`config.mk`:
```
export PLATFORM = ihp-sg13g2
export DESIGN_NAME = serial_add_ctrl
export DESIGN_NICKNAME = d
export VERILOG_FILES = /design/src/rtl/serial_add_ctrl.sv
export SDC_FILE = /design/constraint.sdc
export NUM_CORES = 1
export LEC_CHECK = 0
export CORE_AREA = 20 20 83 86
export DETAILED_ROUTE_END_ITERATION = 10
export DIE_AREA = 0 0 103 106
export DONT_BUFFER_PORTS = 1
export GPL_TIMING_DRIVEN = 1
export HOLD_SLACK_MARGIN = 0.06
export PLACE_DENSITY = 0.65
export SLEW_MARGIN = 30
export SYNTH_ARGS = -nofsm -noshare
export SYNTH_HDL_FRONTEND = slang
export SYNTH_SLANG_ARGS = --single-unit
```
`constraint.sdc`:
```
create_clock -name clk -period 1 [get_ports clk]
set_input_delay 0.2 -clock clk [delete_from_list [all_inputs] [get_ports clk]]
set_output_delay 0.2 -clock clk [all_outputs]
set_load 0.005 [all_outputs]
```
`src/rtl/serial_add_ctrl.sv`:
```
// serial_add_ctrl
// Sequencing controller for a bit-serial adder. Two WIDTH-bit operands and
// a carry-in are captured on a start/ready handshake, then added LSB-first
// through one full-adder cell and a carry flip-flop, one bit per clock. The
// WIDTH-bit sum and the carry-out are registered and held until the next
// completion or reset.
//
// Ports:
//   clk    rising-edge clock
//   rst    synchronous active-high reset (priority over start)
//   start  request, accepted only while ready=1
//   a, b   operands (WIDTH bits), sampled on accept only
//   cin    carry-in, sampled on accept only
//   ready  high in IDLE and DONE
//   busy   high in SHIFT
//   done   one-cycle pulse, high in DONE
//   sum    registered result (WIDTH bits)
//   carry  registered carry-out
module serial_add_ctrl #(
  parameter int WIDTH = 4
) (
  input  logic             clk,
  input  logic             rst,
  input  logic             start,
  input  logic [WIDTH-1:0] a,
  input  logic [WIDTH-1:0] b,
  input  logic             cin,
  output logic             ready,
  output logic             busy,
  output logic             done,
  output logic [WIDTH-1:0] sum,
  output logic             carry
);

  localparam int CW = $clog2(WIDTH);
  localparam logic [CW-1:0] LAST = CW'(WIDTH - 1);

  typedef enum logic [1:0] {
    IDLE  = 2'd0,
    SHIFT = 2'd1,
    DONE  = 2'd2
  } state_t;

  state_t           state;
  logic [WIDTH-1:0] a_sr;
  logic [WIDTH-1:0] b_sr;
  // Partial-sum register holds the WIDTH-1 bits already produced; the last
  // bit goes straight from the adder cell into sum on the final step.
  logic [WIDTH-2:0] s_sr;
  logic [WIDTH-2:0] s_shift;
  logic             c_ff;
  logic [CW-1:0]    cnt;

  // Single full-adder cell fed by the operand LSBs and the carry flip-flop.
  logic s_bit;
  logic co_bit;
  assign s_bit  = a_sr[0] ^ b_sr[0] ^ c_ff;
  assign co_bit = (a_sr[0] & b_sr[0]) | (a_sr[0] & c_ff) | (b_sr[0] & c_ff);

  // New sum bit enters at the top; older bits move toward the LSB.
  generate
    if (WIDTH == 2) begin : g_narrow
      assign s_shift = s_bit;
    end else begin : g_wide
      assign s_shift = {s_bit, s_sr[WIDTH-2:1]};
    end
  endgenerate

  always_ff @(posedge clk) begin
    if (rst) begin
      state <= IDLE;
      a_sr  <= '0;
      b_sr  <= '0;
      s_sr  <= '0;
      c_ff  <= 1'b0;
      cnt   <= '0;
      sum   <= '0;
      carry <= 1'b0;
    end else begin
      case (state)
        IDLE, DONE: begin
          // DONE accepts exactly like IDLE so back-to-back operation is possible.
          if (start) begin
            a_sr  <= a;
            b_sr  <= b;
            c_ff  <= cin;
            s_sr  <= '0;
            cnt   <= '0;
            state <= SHIFT;
          end else begin
            state <= IDLE;
          end
        end
        SHIFT: begin
          a_sr <= a_sr >> 1;
          b_sr <= b_sr >> 1;
          c_ff <= co_bit;
          s_sr <= s_shift;
          cnt  <= cnt + 1'b1;
          if (cnt == LAST) begin
            sum   <= {s_bit, s_sr};
            carry <= co_bit;
            state <= DONE;
          end
        end
        default: state <= IDLE;
      endcase
    end
  end

  // Status outputs are decoded straight from the state register.
  assign ready = (state == IDLE) || (state == DONE);
  assign busy  = (state == SHIFT);
  assign done  = (state == DONE);

endmodule

```
; After elaboration in Yosys (flattened, before gate mapping)
; Cells that the tools add are included.
[totals]
register_bits = 21
latch_bits = 0
ram_bits = 0
mem_bits_ro = 0
inputBits = 12
output_inout_bits = 8
word_cells = 40
memories = 0
[op_classes]
addsub = 1
n_mul = 0
div = 0
order_cmp = 0
eq_ne = 5
n_shift = 0
mux = 13
bitwise = 7
n_reduce_logical = 6
[op_table]
columns = cell, count
row1 = one-hot mux 4 bit (2 select lines), 2
row2 = 2-to-1 mux 4 bit, 2
row3 = one-hot mux 2 bit (2 select lines), 2
row4 = one-hot mux 3 bit (2 select lines), 1
row5 = "== test 2 bit, second input constant", 2
row6 = 2-to-1 mux 2 bit, 2
row7 = AND reduction 2 bit, 2
row8 = AND 1 bit, 3
row9 = 2-to-1 mux 3 bit, 1
row10 = "adder 2 x 1 -> 2 bit, second input constant", 1
row11 = "== test 2 x 1 -> 1 bit, second input constant", 1
row12 = logical NOT 2 bit, 1
row13 = 2-to-1 mux 1 bit, 2
row14 = "!= test 2 x 1 -> 1 bit, second input constant", 1
row15 = "!= test 2 bit, second input constant", 1
row16 = bitwise OR 1 bit, 2
row17 = one-hot mux 1 bit (2 select lines), 1
row18 = nonzero test 2 bit, 1
row19 = OR reduction 2 bit, 1
row20 = XOR 1 bit, 2
row21 = logical OR 1 bit, 1

; Logic depth before layout (Yosys ltp)
; Gate-level depths: netlist of run 1.
[depth]
word_depth = 4
ltp_mapped = 6
depth_no_buf = 5

; Worst setup path before layout of run 1
; No wires, ideal clock.
[synth_path]
path_type = input to register
from = input start
to = register a_sr[0]
setup_time_ns = 0.126
arrival_time_ns = 0.671
t_required_ns = 0.874
setup_slack_ns = 0.204
cell_stages = 5
n_path_buf = 1
path_cell_list = nor2b_2 > buf_8 > mux2_1 > nor2_1 > nor3_1
[synth_via]
elab_chain_cells = 2
[synth_lines]
columns = element, line_no
row1 = "start, declared", 24  ; input logic start,
row2 = != test 2 bit (no line), n/a
row3 = AND reduction 2 bit (no line), n/a
row4 = "end signal, assigned", 95  ; a_sr <= a_sr >> 1;
row5 = "end, declared", 45  ; logic [WIDTH-1:0] a_sr;
; Every way passes these cells.
; A chain may end at the register's enable or synchronous reset.

; Final worst setup path of run 1
[layout_path]
from = register state[1]
to = output busy
[layout_via]
elab_chain_cells = 1
[layout_lines]
columns = element, line_no
row1 = "start, declared", 44  ; state_t state;
row2 = "start signal, assigned", 71  ; state <= IDLE;
row3 = "start signal, assigned", 89  ; state <= SHIFT;
row4 = "start signal, assigned", 91  ; state <= IDLE;
row5 = == test 2 x 1 -> 1 bit, 113  ; assign busy = (state == SHIFT);
row6 = "end, declared", 29  ; output logic busy,
; Every way passes these cells.

==> results.md, run 1 <==
Status:
- The run finished with clean final reports.

Power:
- The power share of the clock group is 18.2%.
- The cell leakage power is 0.110 uW.
- The internal power is 1350 uW.
- The switching power total is 289 uW.
- The maximum vdd drop is 5.28 mV.
- The power density over cell area is 791 nW/um2.
- The sum of internal, switching and leakage power is 1640 uW.
- Combinational cells account for 8.7% of the total power.
- Sequential cells account for 73.0% of the total power.
- Of the total power, the share spent switching nets is 17.7%.

Worst setup path:
- STA classifies the critical path endpoint as a primary output.
- Across all register-to-register paths, the minimum setup slack is 0.13 ns.
- The startpoint type of the worst setup path is a flop.
- The slowest stage of the critical path belongs to the cell dfrbpq_1.
- Data arrives at the worst endpoint at 0.70 ns.
- The worst register-to-register path has a depth of 5.
- The capture instance of the worst register-to-register path is s_sr[2].
- The category of the critical setup timing path is reg -> out.
- The most critical setup path has its endpoint at busy.
- The worst register-to-register path begins at state[1].
- The critical path contains buffers and inverters numbering 2 combined.
- Grouping stages by cell kind, the critical path spends the most delay in flip-flops.
- The cell depth of the worst setup path is 3.
- Along the worst path, the maximum fanout reaches 8.
- The required time reported for the critical path endpoint is 0.80 ns.
- The critical path starts at state[1].
- The delay contributed by the slowest stage of the critical path is 0.19 ns.
- The critical path goes through nand2b_2, inv_8, buf_2.

Placed design:
- The number of placed cells counting well taps is 122.
- The last weighted congestion value of the routability-driven placer is 0.487.
- The number of buffers inserted by port buffering is 0.
- The HPWL after detailed placement is 2.15 mm.
- Before CTS, the worst setup slack after placement is 0.141 ns.

Routing:
- The iteration count of the initial detailed-routing pass is 4.
- The wire length after detailed routing is 3.02 mm.
- After detailed routing, the number of remaining DRC violations is 0.
- Dividing the detail-routed wire length by the instance count gives 22.2 um.
- The post-detailed-route via-to-cell ratio is 5.69.
- The vias after detailed routing is 774.
- The residual antenna-violating net count after detailed routing is 0.
- The iteration-0 DRC count of the detailed router is 16.

Floorplanning:
- After floorplanning, the core was divided into 16 placement rows.
- For this configuration, the core starts out at a cell density of 49.2%.
- The region available for standard cell placement spans 3770 um2.
- For this design the top-level I/O count stands at 20.
- The die covers 10900 um2.
- The die is 106 um tall.
- The flow inserted 0 tap cells.
- The die is 103 um wide.

Clocking:
- The CTS clock-pin slew for the worst setup and hold paths is 0.07 ns.
- Counting the buffers created by CTS gives 5.
- The clock reaches the later pin of the worst-skew pair after 0.20 ns.
- CTS placed an instance of buf_2 at the clock tree root.
- The clock passes through at most 2 buffers.
- TritonCTS built the clock tree.
- The clock net in this run drives a total of 21 sinks.
- The deepest level of the CTS H-tree is 2.

Global routing:
- The total routing resource utilization after global routing is 4.17%.
- The wire length of the first global-routing pass is 4.85 mm.
- Entering global routing, the biggest net connects 19 pins.
- The number of global-route vias before repair was 786.
- The initial antenna violation count is 0.
- The total global routing overflow is 0.

STA:
- The time the worst path needs with I/O delays and setup is 0.903 ns.
- For this run, the top clock speed supported by timing is 1.11 GHz.
- Across all hold checks on the routed design, the worst slack comes to 0.127 ns.
- The setup TNS is 0 ns.
- The total count of max-transition violations in the final report is 0.
- Setup repair after global routing left no endpoint under its margin.
- The slew of the pin with the lowest slew margin is 0.156 ns.
- After layout, the worst setup slack is 0.0971 ns.
- Setup violations remaining at the end of the flow were counted as 0.
- Of the available clock period, the critical path in the final layout requires 90.3%.
- The count of final hold-check violations is 0.
- Headroom to the max-slew limit came out at 93.8%.
- The max-fanout violation count came to 0.
- On the final layout, the worst clock skew is 0.00722 ns.

Finish:
- After the flow finishes, the layout carries non-filler instances totaling 136.
- At the end of the flow, the number of nets in the layout was 147.
- Cells with a size suffix above 1 make up 11.0% of the layout.
- From synthesis to final layout, the design area changed by 11.7%.
- The filler cell count is 223.
- The library cell used most frequently in the layout, excluding fill and tap cells, is nor2_1.
- The top cell types in the final layout, fill and taps aside, are nor2_1 (22), tiehi (21), dfrbpq_1 (20).
- The antenna cell count is 0.

Logic synthesis:
- The number of warnings issued by yosys is 1.
- The cell area that synthesis handed to floorplanning was 1860 um2.
- The count of mapped cells out of synthesis is 104.
- The share of the Yosys chip area taken by registers is 55.4%.
- The number of different library cells used by synthesis comes to 20.
- The number of synthesized register bits is 21.
- The average instance area after synthesis is 17.8 um2.

Min path:
- The path category of the worst min-delay check is in -> reg.

Run:
- The tool flagged a number of max-cap violations equal to 0.
cell type report:
type / count / area, um2 / area share, %
clock buffer: 5 / 45.4 / 2.19
multi-input combinational: 74 / 704 / 33.9
tie: 21 / 152 / 7.35
inverter: 2 / 23.6 / 1.14
clock inverter: 3 / 16.3 / 0.787
timing repair buffer: 10 / 102 / 4.90
sequential: 21 / 1030 / 49.7
cells in the mapped netlist:
master     n  area [um2]
nand2b_2   1        14.5
tiehi      1        7.26
buf_1      3        21.8
a22oi_1    5        54.2
or2_2      1        10.9
nor2b_1    1        9.07
nand3b_1   2        25.4
nor2b_2    1        12.7
xnor2_1    2        29.0
inv_1      1        5.44
nor2_1    22         160
dfrbpq_1  21        1030
nand2_1   13        94.3
nor2_2     2        21.8
buf_8      3        70.8
inv_8      1        18.1
o21ai_1    1        9.07
nor3_1     6        54.4
mux2_1     6         109
a21oi_1   11        99.8
flip-flops by register name, indices dropped and copies added, names as in the netlist:
register,cells
cnt,2
b_sr,4
sum,4
carry,1
s_sr,3
c_ff,1
state,2
a_sr,4
power by group through the flow:
stage	Combinational, uW	Sequential (uW)	Clock (uW)
floorplan	125	1210	0
global placement	124	1220	0
detailed placement	125	1220	0
CTS	139	1200	308
global route	163	1200	335
finish	143	1200	299
worst min-delay path by stage:
stage / from / end / slack (ns) / depth (start not counted)
2_1_floorplan: rst / b_sr[0] / 0.26 / 1
3_3_place_gp: rst / c_ff / 0.27 / 1
3_5_place_dp: rst / sum[2] / 0.27 / 1
4_1_cts: a[3] / a_sr[3] / 0.12 / 2
5_1_grt: a[3] / a_sr[3] / 0.13 / 2
6_report: a[3] / a_sr[3] / 0.13 / 2
kinds of logic (layout without fill, tap and decap cells):
family | after synthesis | after routing | share of synthesized area (%)
AO/OA/AOI/OAI | 17 | 17 | 8.79
XOR/XNOR | 2 | 2 | 1.56
buffers and inverters | 8 | 20 | 6.26
flip-flops | 21 | 21 | 55.4
multiplexers | 6 | 6 | 5.87
other | 1 | 21 | 0.391
AND/OR/NAND/NOR | 49 | 49 | 21.7
through the flow:
step | area (um2) | util, %
after global routing | 2070 | 55.0
after detailed placement | 1950 | 51.6
final | 2070 | 55.0
after CTS | 2050 | 54.3
after global placement | 1950 | 51.6
after floorplan | 2000 | -
what timing repair did:
action                                  in CTS  in global routing
hold buffers                                 2                  0
gates resized for setup                      0                  2
hold endpoints to repair                    18                  0
endpoints found under the setup margin       1                  8
setup buffers                                1                  0
routing by layer:
metal   global-route usage [%]  share of wire, %  wire [um]  vias up
Metal1                       -                 -          -      404
Metal4                       0               2.6         77        0
Metal2                    10.7                53       1590      355
Metal5                       0                 0          0        -
Metal3                    6.58                45       1350       15
Note: power is estimated with default switching activity, not from simulation.
==> run 2, diff against run 1 <==
--- a/config.mk
+++ b/config.mk
@@ -5,13 +5,13 @@
 export SDC_FILE = /design/constraint.sdc
 export NUM_CORES = 1
 export LEC_CHECK = 0
+export ABC_AREA = 1
 export CORE_AREA = 20 20 83 86
 export DETAILED_ROUTE_END_ITERATION = 10
 export DIE_AREA = 0 0 103 106
 export DONT_BUFFER_PORTS = 1
 export GPL_TIMING_DRIVEN = 1
 export HOLD_SLACK_MARGIN = 0.06
-export PLACE_DENSITY = 0.65
 export SLEW_MARGIN = 30
 export SYNTH_ARGS = -nofsm -noshare
 export SYNTH_HDL_FRONTEND = slang
==> run 2 against run 1 <==
Net effect:
- core utilization fell by 0.14 points
- synthesized cell count is 3.8% higher
- critical path type unchanged
- area after synthesis shrank 4.8%
- non-clock buffer count is 1 higher
- first-iteration DRC count grew 110%
- highest routed layer unchanged
- largest cell class unchanged
- clock power fell by 4%
==> results.md, run 2 <==
Finish:
- The antenna cell count came to 0 (unchanged).
- The post-layout utilization of the core is 54.8% (was 55.0%).
- The finished layout cell area was 2070 um2 (about the same).
- The commonest non-fill, non-tap cell in the layout is tiehi (was nor2_1).
- The fraction of final layout cells sized beyond drive strength 1 was 11.2% (was 11.0%).
- Most used cells in the layout excluding fill and tap cells: tiehi (21), dfrbpq_1 (20), inv_1 (16) (was nor2_1 (22), tiehi (21), dfrbpq_1 (20)).
- Registers with the highest flip-flop counts: a_sr x4, b_sr x4, sum x4 (unchanged).
- The number of nets in the final layout is 154 (was 147).
- The area growth from synthesis to layout is 17.0% (was 11.7%).

Placed design:
- The half-perimeter wire length after detailed placement is 2.37 mm (was 2.15 mm).
- The last weighted congestion value of the routability-driven placer is 0.508 (was 0.487).
- The post-place setup slack was 0.0242 ns (was 0.141 ns).
- The placed cell area is 1930 um2 (was 1950 um2).
- The number of buffers inserted by port buffering is 0 (unchanged).

Floorplanning:
- The standard cell core area is 3770 um2 (unchanged).
- The die boundary width came to 103 um (unchanged).
- The boundary pin count is 20 (unchanged).
- The placement row count came to 16 (unchanged).
- The effective utilization at floorplan is 46.8% (was 49.2%).
- The die area is 10900 um2 (unchanged).
- The number of well-tap cells placed came to 0 (unchanged).
- The floorplan die height is 106 um (unchanged).

Routing:
- The vias after detailed routing came to 764 (was 774).
- The wire length after detailed routing is 2.99 mm (was 3.02 mm).
- The residual antenna-violating net count after detailed routing is 0 (unchanged).
- The iteration-0 DRC count of the detailed router was 34 (was 16).
- The number of remaining DRC errors is 0 (unchanged).
- The detailed-route wire length per cell is 20.9 um (was 22.2 um).
- The post-detailed-route via-to-cell ratio is 5.34 (was 5.69).
- The iteration count of the initial detailed-routing pass is 4 (unchanged).

Clocking:
- The deepest level of the CTS H-tree is 2 (unchanged).
- The maximum buffer depth of the clock tree was 2 (unchanged).
- The CTS sink count was 21 (unchanged).
- The TritonCTS clock tree was done (unchanged).
- The CTS clock-pin slew for the worst setup and hold paths was 0.07 ns (about the same).
- The later-pin clock latency in the skew report is 0.19 ns (was 0.20 ns).
- The total clock buffers created by CTS is 5 (unchanged).
- The cell at the root of the clock tree was buf_2 (unchanged).

Power:
- The power share of the sequential group is 74.2% (was 73.0%).
- The net switching share of the total power came to 17.4% (was 17.7%).
- The internal power came to 1340 uW (was 1350 uW).
- The cell leakage power came to 0.112 uW (was 0.110 uW).
- The power density over cell area is 784 nW/um2 (was 791 nW/um2).
- The share of power burned in combinational logic is 8.1% (was 8.7%).
- The maximum vdd drop came to 5.34 mV (was 5.28 mV).
- The switching power total was 283 uW (was 289 uW).
- The power share of the clock group is 17.8% (was 18.2%).

Logic synthesis:
- The average instance area after synthesis is 16.4 um2 (was 17.8 um2).
- Synth cell count leaders: dfrbpq_1 (21), o21ai_1 (14), inv_1 (13), nor2_1 (12) (was nor2_1 (22), dfrbpq_1 (21), nand2_1 (13), a21oi_1 (11)).
- The main flop type after synthesis is dfrbpq_1 (unchanged).
- The number of synthesized register bits is 21 (unchanged).
- The sequential fraction of the synthesis area came to 58.2% (was 55.4%).
- Cells taking the most area after synthesis: dfrbpq_1 (58%), o21ai_1 (7.2%), nor2_1 (4.9%) (was dfrbpq_1 (55%), nor2_1 (8.6%), mux2_1 (5.9%)).
- The unique cell type count in the Yosys netlist was 18 (was 20).
- The area of the mapped netlist was 1770 um2 (was 1860 um2).
- The leading cell type by number of instances after synthesis is dfrbpq_1 (was nor2_1).
- The area share of the largest cell type after synthesis is 58.2% (was 55.4%).
- The number of warnings issued by yosys is 1 (unchanged).
- The count of mapped cells out of synthesis came to 108 (was 104).
- The cell taking the most area after synthesis was dfrbpq_1 (unchanged).

Global routing:
- The maximum number of pins on one net before global-route repair is 9 (was 19).
- The initial antenna violation count was 0 (unchanged).
- The total global routing overflow was 0 (unchanged).
- The number of global-route vias before repair is 788 (was 786).
- The total routing resource utilization after global routing was 4.12% (was 4.17%).
- The wire length of the first global-routing pass came to 4.84 mm (was 4.85 mm).

Min path:
- The hold path depth is 2 (unchanged).
- The path category of the worst min-delay check is in -> reg (unchanged).
- The hold path endpoint is a_sr[3] (unchanged).
- The start point of the worst min-delay path is a[3] (unchanged).

Run:
- The count of maximum capacitance violations is 0 (unchanged).

STA:
- The slew of the pin with the lowest slew margin is 0.170 ns (was 0.156 ns).
- The period utilization is 93.0% (was 90.3%).
- The clock skew is 0.00503 ns (was 0.00722 ns).
- The time the worst path needs with I/O delays and setup came to 0.930 ns (was 0.903 ns).
- The achievable frequency is 1.07 GHz (was 1.11 GHz).
- The count of final hold-check violations is 0 (unchanged).
- The setup TNS came to 0 ns (unchanged).
- The worst slew slack as a fraction of its limit is 93.2% (was 93.8%).
- The total count of max-transition violations in the final report was 0 (unchanged).
- Setup repair after global routing missed its margin: true (was false).
- The final setup violation count is 0 (unchanged).
- The worst setup margin is 0.0695 ns (was 0.0971 ns).
- The worst hold slack is 0.129 ns (was 0.127 ns).
- The max-fanout violation count is 0 (unchanged).

Worst setup path:
- The startpoint type of the worst setup path is a flop (unchanged).
- The category of the worst setup path capture point was a primary output (unchanged).
- The dominant delay contributor by cell family on the critical path is flip-flops (unchanged).
- The buffer and inverter count on the worst path is 2 (unchanged).
- CP cell instances: inv_4, nor2_2, buf_4 (was nand2b_2, inv_8, buf_2).
- The reg2reg setup slack is 0.08 ns (was 0.13 ns).
- The category of the critical setup timing path is reg -> out (unchanged).
- The cell type of the slowest stage on the worst timing path is dfrbpq_2 (was dfrbpq_1).
- The worst endpoint data arrival time is 0.73 ns (was 0.70 ns).
- The origin of the critical flop-to-flop path is state[0] (was state[1]).
- The cell depth of the worst setup path is 3 (unchanged).
- The capture instance of the worst register-to-register path is carry (was s_sr[2]).
- The maximum fanout encountered on the critical timing path is 7 (was 8).
- The delay contributed by the slowest stage of the critical path is 0.22 ns (was 0.19 ns).
- The required time reported for the critical path endpoint is 0.80 ns (about the same).
- The cell count of the worst reg-to-reg path came to 7 (was 5).

Status:
- Run status: complete, no violations (unchanged).
## run 2: kinds of logic (layout without fill, tap and decap cells)
| group | Yosys count | after routing | share of synthesized area (%) |
|---|---|---|---|
| flops | 21 | 21 | 58.2 |
| buf+inv | 19 | 34 | 7.19 |
| other cells | 1 | 21 | 0.411 |
| simple gates | 39 | 39 | 18.7 |
| compound gates | 28 | 28 | 15.5 |
## run 2: area by class of cell
class | count | area (um2)
Tie cell | 21 | 152
Clock inverter | 3 | 16.3
Inverter | 15 | 92.5
Timing Repair Buffer | 11 | 127
Clock buffer | 5 | 45.4
Multi-Input combinational cell | 67 | 604
Sequential cell | 21 | 1030
Fill cell | 221 | 1710
## run 2: worst max-delay path by stage
| stage | endpoint | slack, ns | from |
|---|---|---|---|
| 6_report | busy | 0.07 | state[0] |
| 5_1_grt | carry | -0.03 | state[0] |
| 4_1_cts | carry | 0.0009 | state[0] |
| 3_5_place_dp | carry | 0.02 | state[0] |
| 3_3_place_gp | carry | 0.09 | state[0] |
| 2_1_floorplan | carry | 0.18 | state[0] |
## run 2: what timing repair did
| action | in CTS | in global routing |
|---|---|---|
| pin swaps | 0 | 3 |
| hold buffers | 1 | 0 |
| gates resized for setup | 1 | 4 |
| endpoints found under the setup margin | 1 | 10 |
| setup buffers | 0 | 5 |
| hold endpoints to repair | 7 | 0 |
## run 2: layer usage
layer	up-vias	share of wire (%)	wire length, um	global-route usage, %
Metal3	9	47	1410	6.91
Metal2	328	52	1550	10.0
Metal4	0	1.1	32	0
Metal5	-	0	0	0
Metal1	427	-	-	-
## run 2: power by group through the flow
stage | clock [uW] | sequential, uW | combinational, uW
3_3_place_gp | 0 | 1220 | 118
3_5_place_dp | 0 | 1220 | 120
4_1_cts | 301 | 1200 | 126
2_1_floorplan | 0 | 1220 | 90.8
6_report | 288 | 1200 | 131
5_1_grt | 332 | 1200 | 151
## run 2: worst register-to-register path, delay by kind of cell (launching register included)
kind / cells / stage delay (ns)
AOI/OAI and AO/OA: 1 / 0.10
buffers and inverters: 3 / 0.17
and+or+nand+nor: 3 / 0.30
DFF: 1 / 0.22
## run 2: stage by stage
step	cells	total power, uW
2_1_floorplan	128	1310
3_3_place_gp	129	1340
3_5_place_dp	129	1340
4_1_cts	138	1630
5_1_grt	143	1690
6_report	143	1620
==> run 3, diff against run 2 <==
--- a/config.mk
+++ b/config.mk
@@ -10,7 +10,7 @@
 export DETAILED_ROUTE_END_ITERATION = 10
 export DIE_AREA = 0 0 103 106
 export DONT_BUFFER_PORTS = 1
-export GPL_TIMING_DRIVEN = 1
+export GPL_TIMING_DRIVEN = 0
 export HOLD_SLACK_MARGIN = 0.06
 export SLEW_MARGIN = 30
 export SYNTH_ARGS = -nofsm -noshare
==> run 3 against run 2 <==
Net effect:
- sequential share of layout area decreased by 1.4 points
- critical path type is now reg -> reg
- register-to-register slack got worse by 0.04 ns
- routed wire length rose by 4.4%
- clock-buffer cell count stayed put
- fmax down 2.8%
- core utilization grew 1.6 points
- worst setup slack lost 0.027 ns
- highest routed layer unchanged
- largest cell class unchanged
- hold slack got worse by 0.0055 ns
==> results.md, run 3 (synthesis results as in run 2) <==
Worst setup path:
- The cell count of the worst reg-to-reg path came to 8 (was 7).
- CP cell instances: inv_4, nor2_2, buf_2, nand3_1, buf_4, buf_1, o21ai_1, a21oi_1 (was inv_4, nor2_2, buf_4).
- The required time reported for the critical path endpoint is 1.08 ns (was 0.80 ns).
- The origin of the critical flop-to-flop path is state[0] (unchanged).
- The dominant delay contributor by cell family on the critical path is buffers and inverters (was flip-flops).
- The delay contributed by the slowest stage of the critical path came to 0.22 ns (about the same).
- The worst endpoint data arrival time came to 1.04 ns (was 0.73 ns).
- The category of the worst setup path capture point is a flop (was primary output).
- The cell type of the slowest stage on the worst timing path is dfrbpq_2 (unchanged).
- The buffer and inverter count on the worst path is 4 (was 2).
- The cell depth of the worst setup path is 8 (was 3).
- The category of the critical setup timing path is reg -> reg (was reg -> out).
- The startpoint type of the worst setup path was a flop (unchanged).
- The maximum fanout encountered on the critical timing path came to 4 (was 7).
- The launching element of the worst setup path is state[0] (unchanged).

Floorplanning:
- The die boundary width is 103 um (unchanged).
- The standard cell core area came to 3770 um2 (unchanged).
- The number of well-tap cells placed came to 0 (unchanged).
- The effective utilization at floorplan is 46.8% (unchanged).
- The placement row count came to 16 (unchanged).
- The boundary pin count came to 20 (unchanged).
- The die area came to 10900 um2 (unchanged).
- The floorplan die height was 106 um (unchanged).

STA:
- The period utilization is 95.8% (was 93.0%).
- The clock skew is 0.00753 ns (was 0.00503 ns).
- The slew of the pin with the lowest slew margin is 0.173 ns (was 0.170 ns).
- The total count of max-transition violations in the final report is 0 (unchanged).
- The worst hold slack is 0.124 ns (was 0.129 ns).
- The final setup violation count is 0 (unchanged).
- The worst slew slack as a fraction of its limit is 93.1% (was 93.2%).
- The count of final hold-check violations is 0 (unchanged).
- The time the worst path needs with I/O delays and setup is 0.958 ns (was 0.930 ns).
- The achievable frequency is 1.04 GHz (was 1.07 GHz).
- Setup repair after global routing missed its margin: true (unchanged).
- The max-fanout violation count is 0 (unchanged).

Power:
- The sum of internal, switching and leakage power is 1640 uW (was 1620 uW).
- The cell leakage power is 0.106 uW (was 0.112 uW).
- The maximum vdd drop is 4.50 mV (was 5.34 mV).
- The power share of the clock group was 17.8% (about the same).
- The share of power burned in combinational logic is 8.7% (was 8.1%).
- The net switching share of the total power is 17.9% (was 17.4%).
- The power share of the sequential group came to 73.4% (was 74.2%).
- The internal power was 1340 uW (about the same).
- The switching power total is 293 uW (was 283 uW).
- The power density over cell area is 769 nW/um2 (was 784 nW/um2).

Finish:
- The post-layout utilization of the core came to 56.4% (was 54.8%).
- Registers with the highest flip-flop counts: a_sr x4, b_sr x4, sum x4 (unchanged).
- The commonest non-fill, non-tap cell in the layout is tiehi (unchanged).
- The combined area of the multi-input logic cells is 604 um2 (unchanged).
- The filler cell count is 238 (was 221).
- The antenna cell count came to 0 (unchanged).
- The number of nets in the final layout came to 164 (was 154).
- The area growth from synthesis to layout came to 20.4% (was 17.0%).
- Most used cells in the layout excluding fill and tap cells: tiehi (21), dfrbpq_1 (20), inv_1 (15) (was tiehi (21), dfrbpq_1 (20), inv_1 (16)).
- The fraction of final layout cells sized beyond drive strength 1 is 13.1% (was 11.2%).
- The sequential cell area in the final layout came to 1030 um2 (unchanged).

Routing:
- The detailed-route wire length per cell is 20.4 um (was 20.9 um).
- The iteration-0 DRC count of the detailed router is 69 (was 34).
- The detailed-routed wire length on Metal3 is 1.37 mm (was 1.41 mm).
- The residual antenna-violating net count after detailed routing is 0 (unchanged).
- The amount of wire on Metal4 after detailed routing came to 61 um (was 32 um).
- The iteration count of the initial detailed-routing pass is 4 (unchanged).
- The vias after detailed routing is 791 (was 764).
- The number of remaining DRC errors was 0 (unchanged).
- The Metal2 layer wirelength in the final routing is 1.70 mm (was 1.55 mm).
- The wire length after detailed routing came to 3.13 mm (was 2.99 mm).
- The post-detailed-route via-to-cell ratio was 5.17 (was 5.34).

Placed design:
- The number of buffers inserted by port buffering is 0 (unchanged).
- The last weighted congestion value of the routability-driven placer was 0.502 (was 0.508).
- The half-perimeter wire length after detailed placement is 2.38 mm (was 2.37 mm).

Clocking:
- The total clock buffers created by CTS came to 5 (unchanged).
- The deepest level of the CTS H-tree was 2 (unchanged).
- The TritonCTS clock tree is done (unchanged).
- The count of hold-fix buffers inserted at cts came to 0 (was 1).
- The later-pin clock latency in the skew report was 0.20 ns (was 0.19 ns).
- The CTS sink count is 21 (unchanged).
- The CTS clock-pin slew for the worst setup and hold paths was 0.07 ns (about the same).
- The cell at the root of the clock tree is buf_2 (unchanged).
- The maximum buffer depth of the clock tree is 2 (unchanged).

Global routing:
- The initial antenna violation count was 0 (unchanged).
- The number of global-route vias before repair is 786 (was 788).
- The maximum number of pins on one net before global-route repair was 9 (unchanged).
- The total routing resource utilization after global routing is 4.26% (was 4.12%).
- The total global routing overflow is 0 (unchanged).
- The wire length of the first global-routing pass is 4.87 mm (was 4.84 mm).

Status:
- Run status: complete, no violations (unchanged).

Min path:
- The start point of the worst min-delay path is a[3] (unchanged).
- The path category of the worst min-delay check is in -> reg (unchanged).
- The hold path depth came to 2 (unchanged).

Run:
- The count of maximum capacitance violations is 0 (unchanged).
run 3: metal layers:
layer / vias to the layer above / GRT usage [%] / part of all wire (%)
Metal1: 451 / - / -
Metal4: 0 / 0.138 / 2.0
Metal2: 332 / 11.3 / 54
Metal5: - / 0 / 0
Metal3: 8 / 6.39 / 44
run 3: area by class of cell:
| cell class | instances | area share (%) |
|---|---|---|
| Buffer | 4 | 1.96 |
| Clock buffer | 5 | 2.13 |
| Clock inverter | 3 | 0.767 |
| Inverter | 15 | 4.43 |
| Multi-Input combinational cell | 67 | 28.4 |
| Sequential cell | 21 | 48.4 |
| Tie cell | 21 | 7.16 |
| Timing Repair Buffer | 17 | 6.73 |
run 3: metrics by stage:
stage          TNS, ns  std cells  worst slack [ns]  area (um2)
6_report             0        153            0.0424        2130
5_1_grt         -0.158        153           -0.0447        2130
4_1_cts              0        144           0.00984        2040
3_5_place_dp    -0.385        131           -0.0635        1930
3_3_place_gp         0        128            0.0547        1910
2_1_floorplan        0        128             0.181        1910
run 3: repair_timing:
action	4_1_cts	5_1_grt
setup buffers	5	9
resized for setup	4	5
pin swaps	1	2
setup endpoints to repair	11	11
run 3: path summary, 6_finish.rpt:
path | slack [ns] | to
worst max-delay path | 0.04 | sum[0]
worst min-delay path | 0.12 | a_sr[3]
worst max register to register | 0.04 | sum[0]
worst min register to register | 0.31 | sum[0]
run 3: power by group through the flow:
stage	Sequential (uW)	Combinational, uW	Clock [uW]
floorplan	1220	90.8	0
global placement	1220	112	0
detailed placement	1220	118	0
CTS	1200	129	300
global route	1200	164	328
finish	1200	143	292
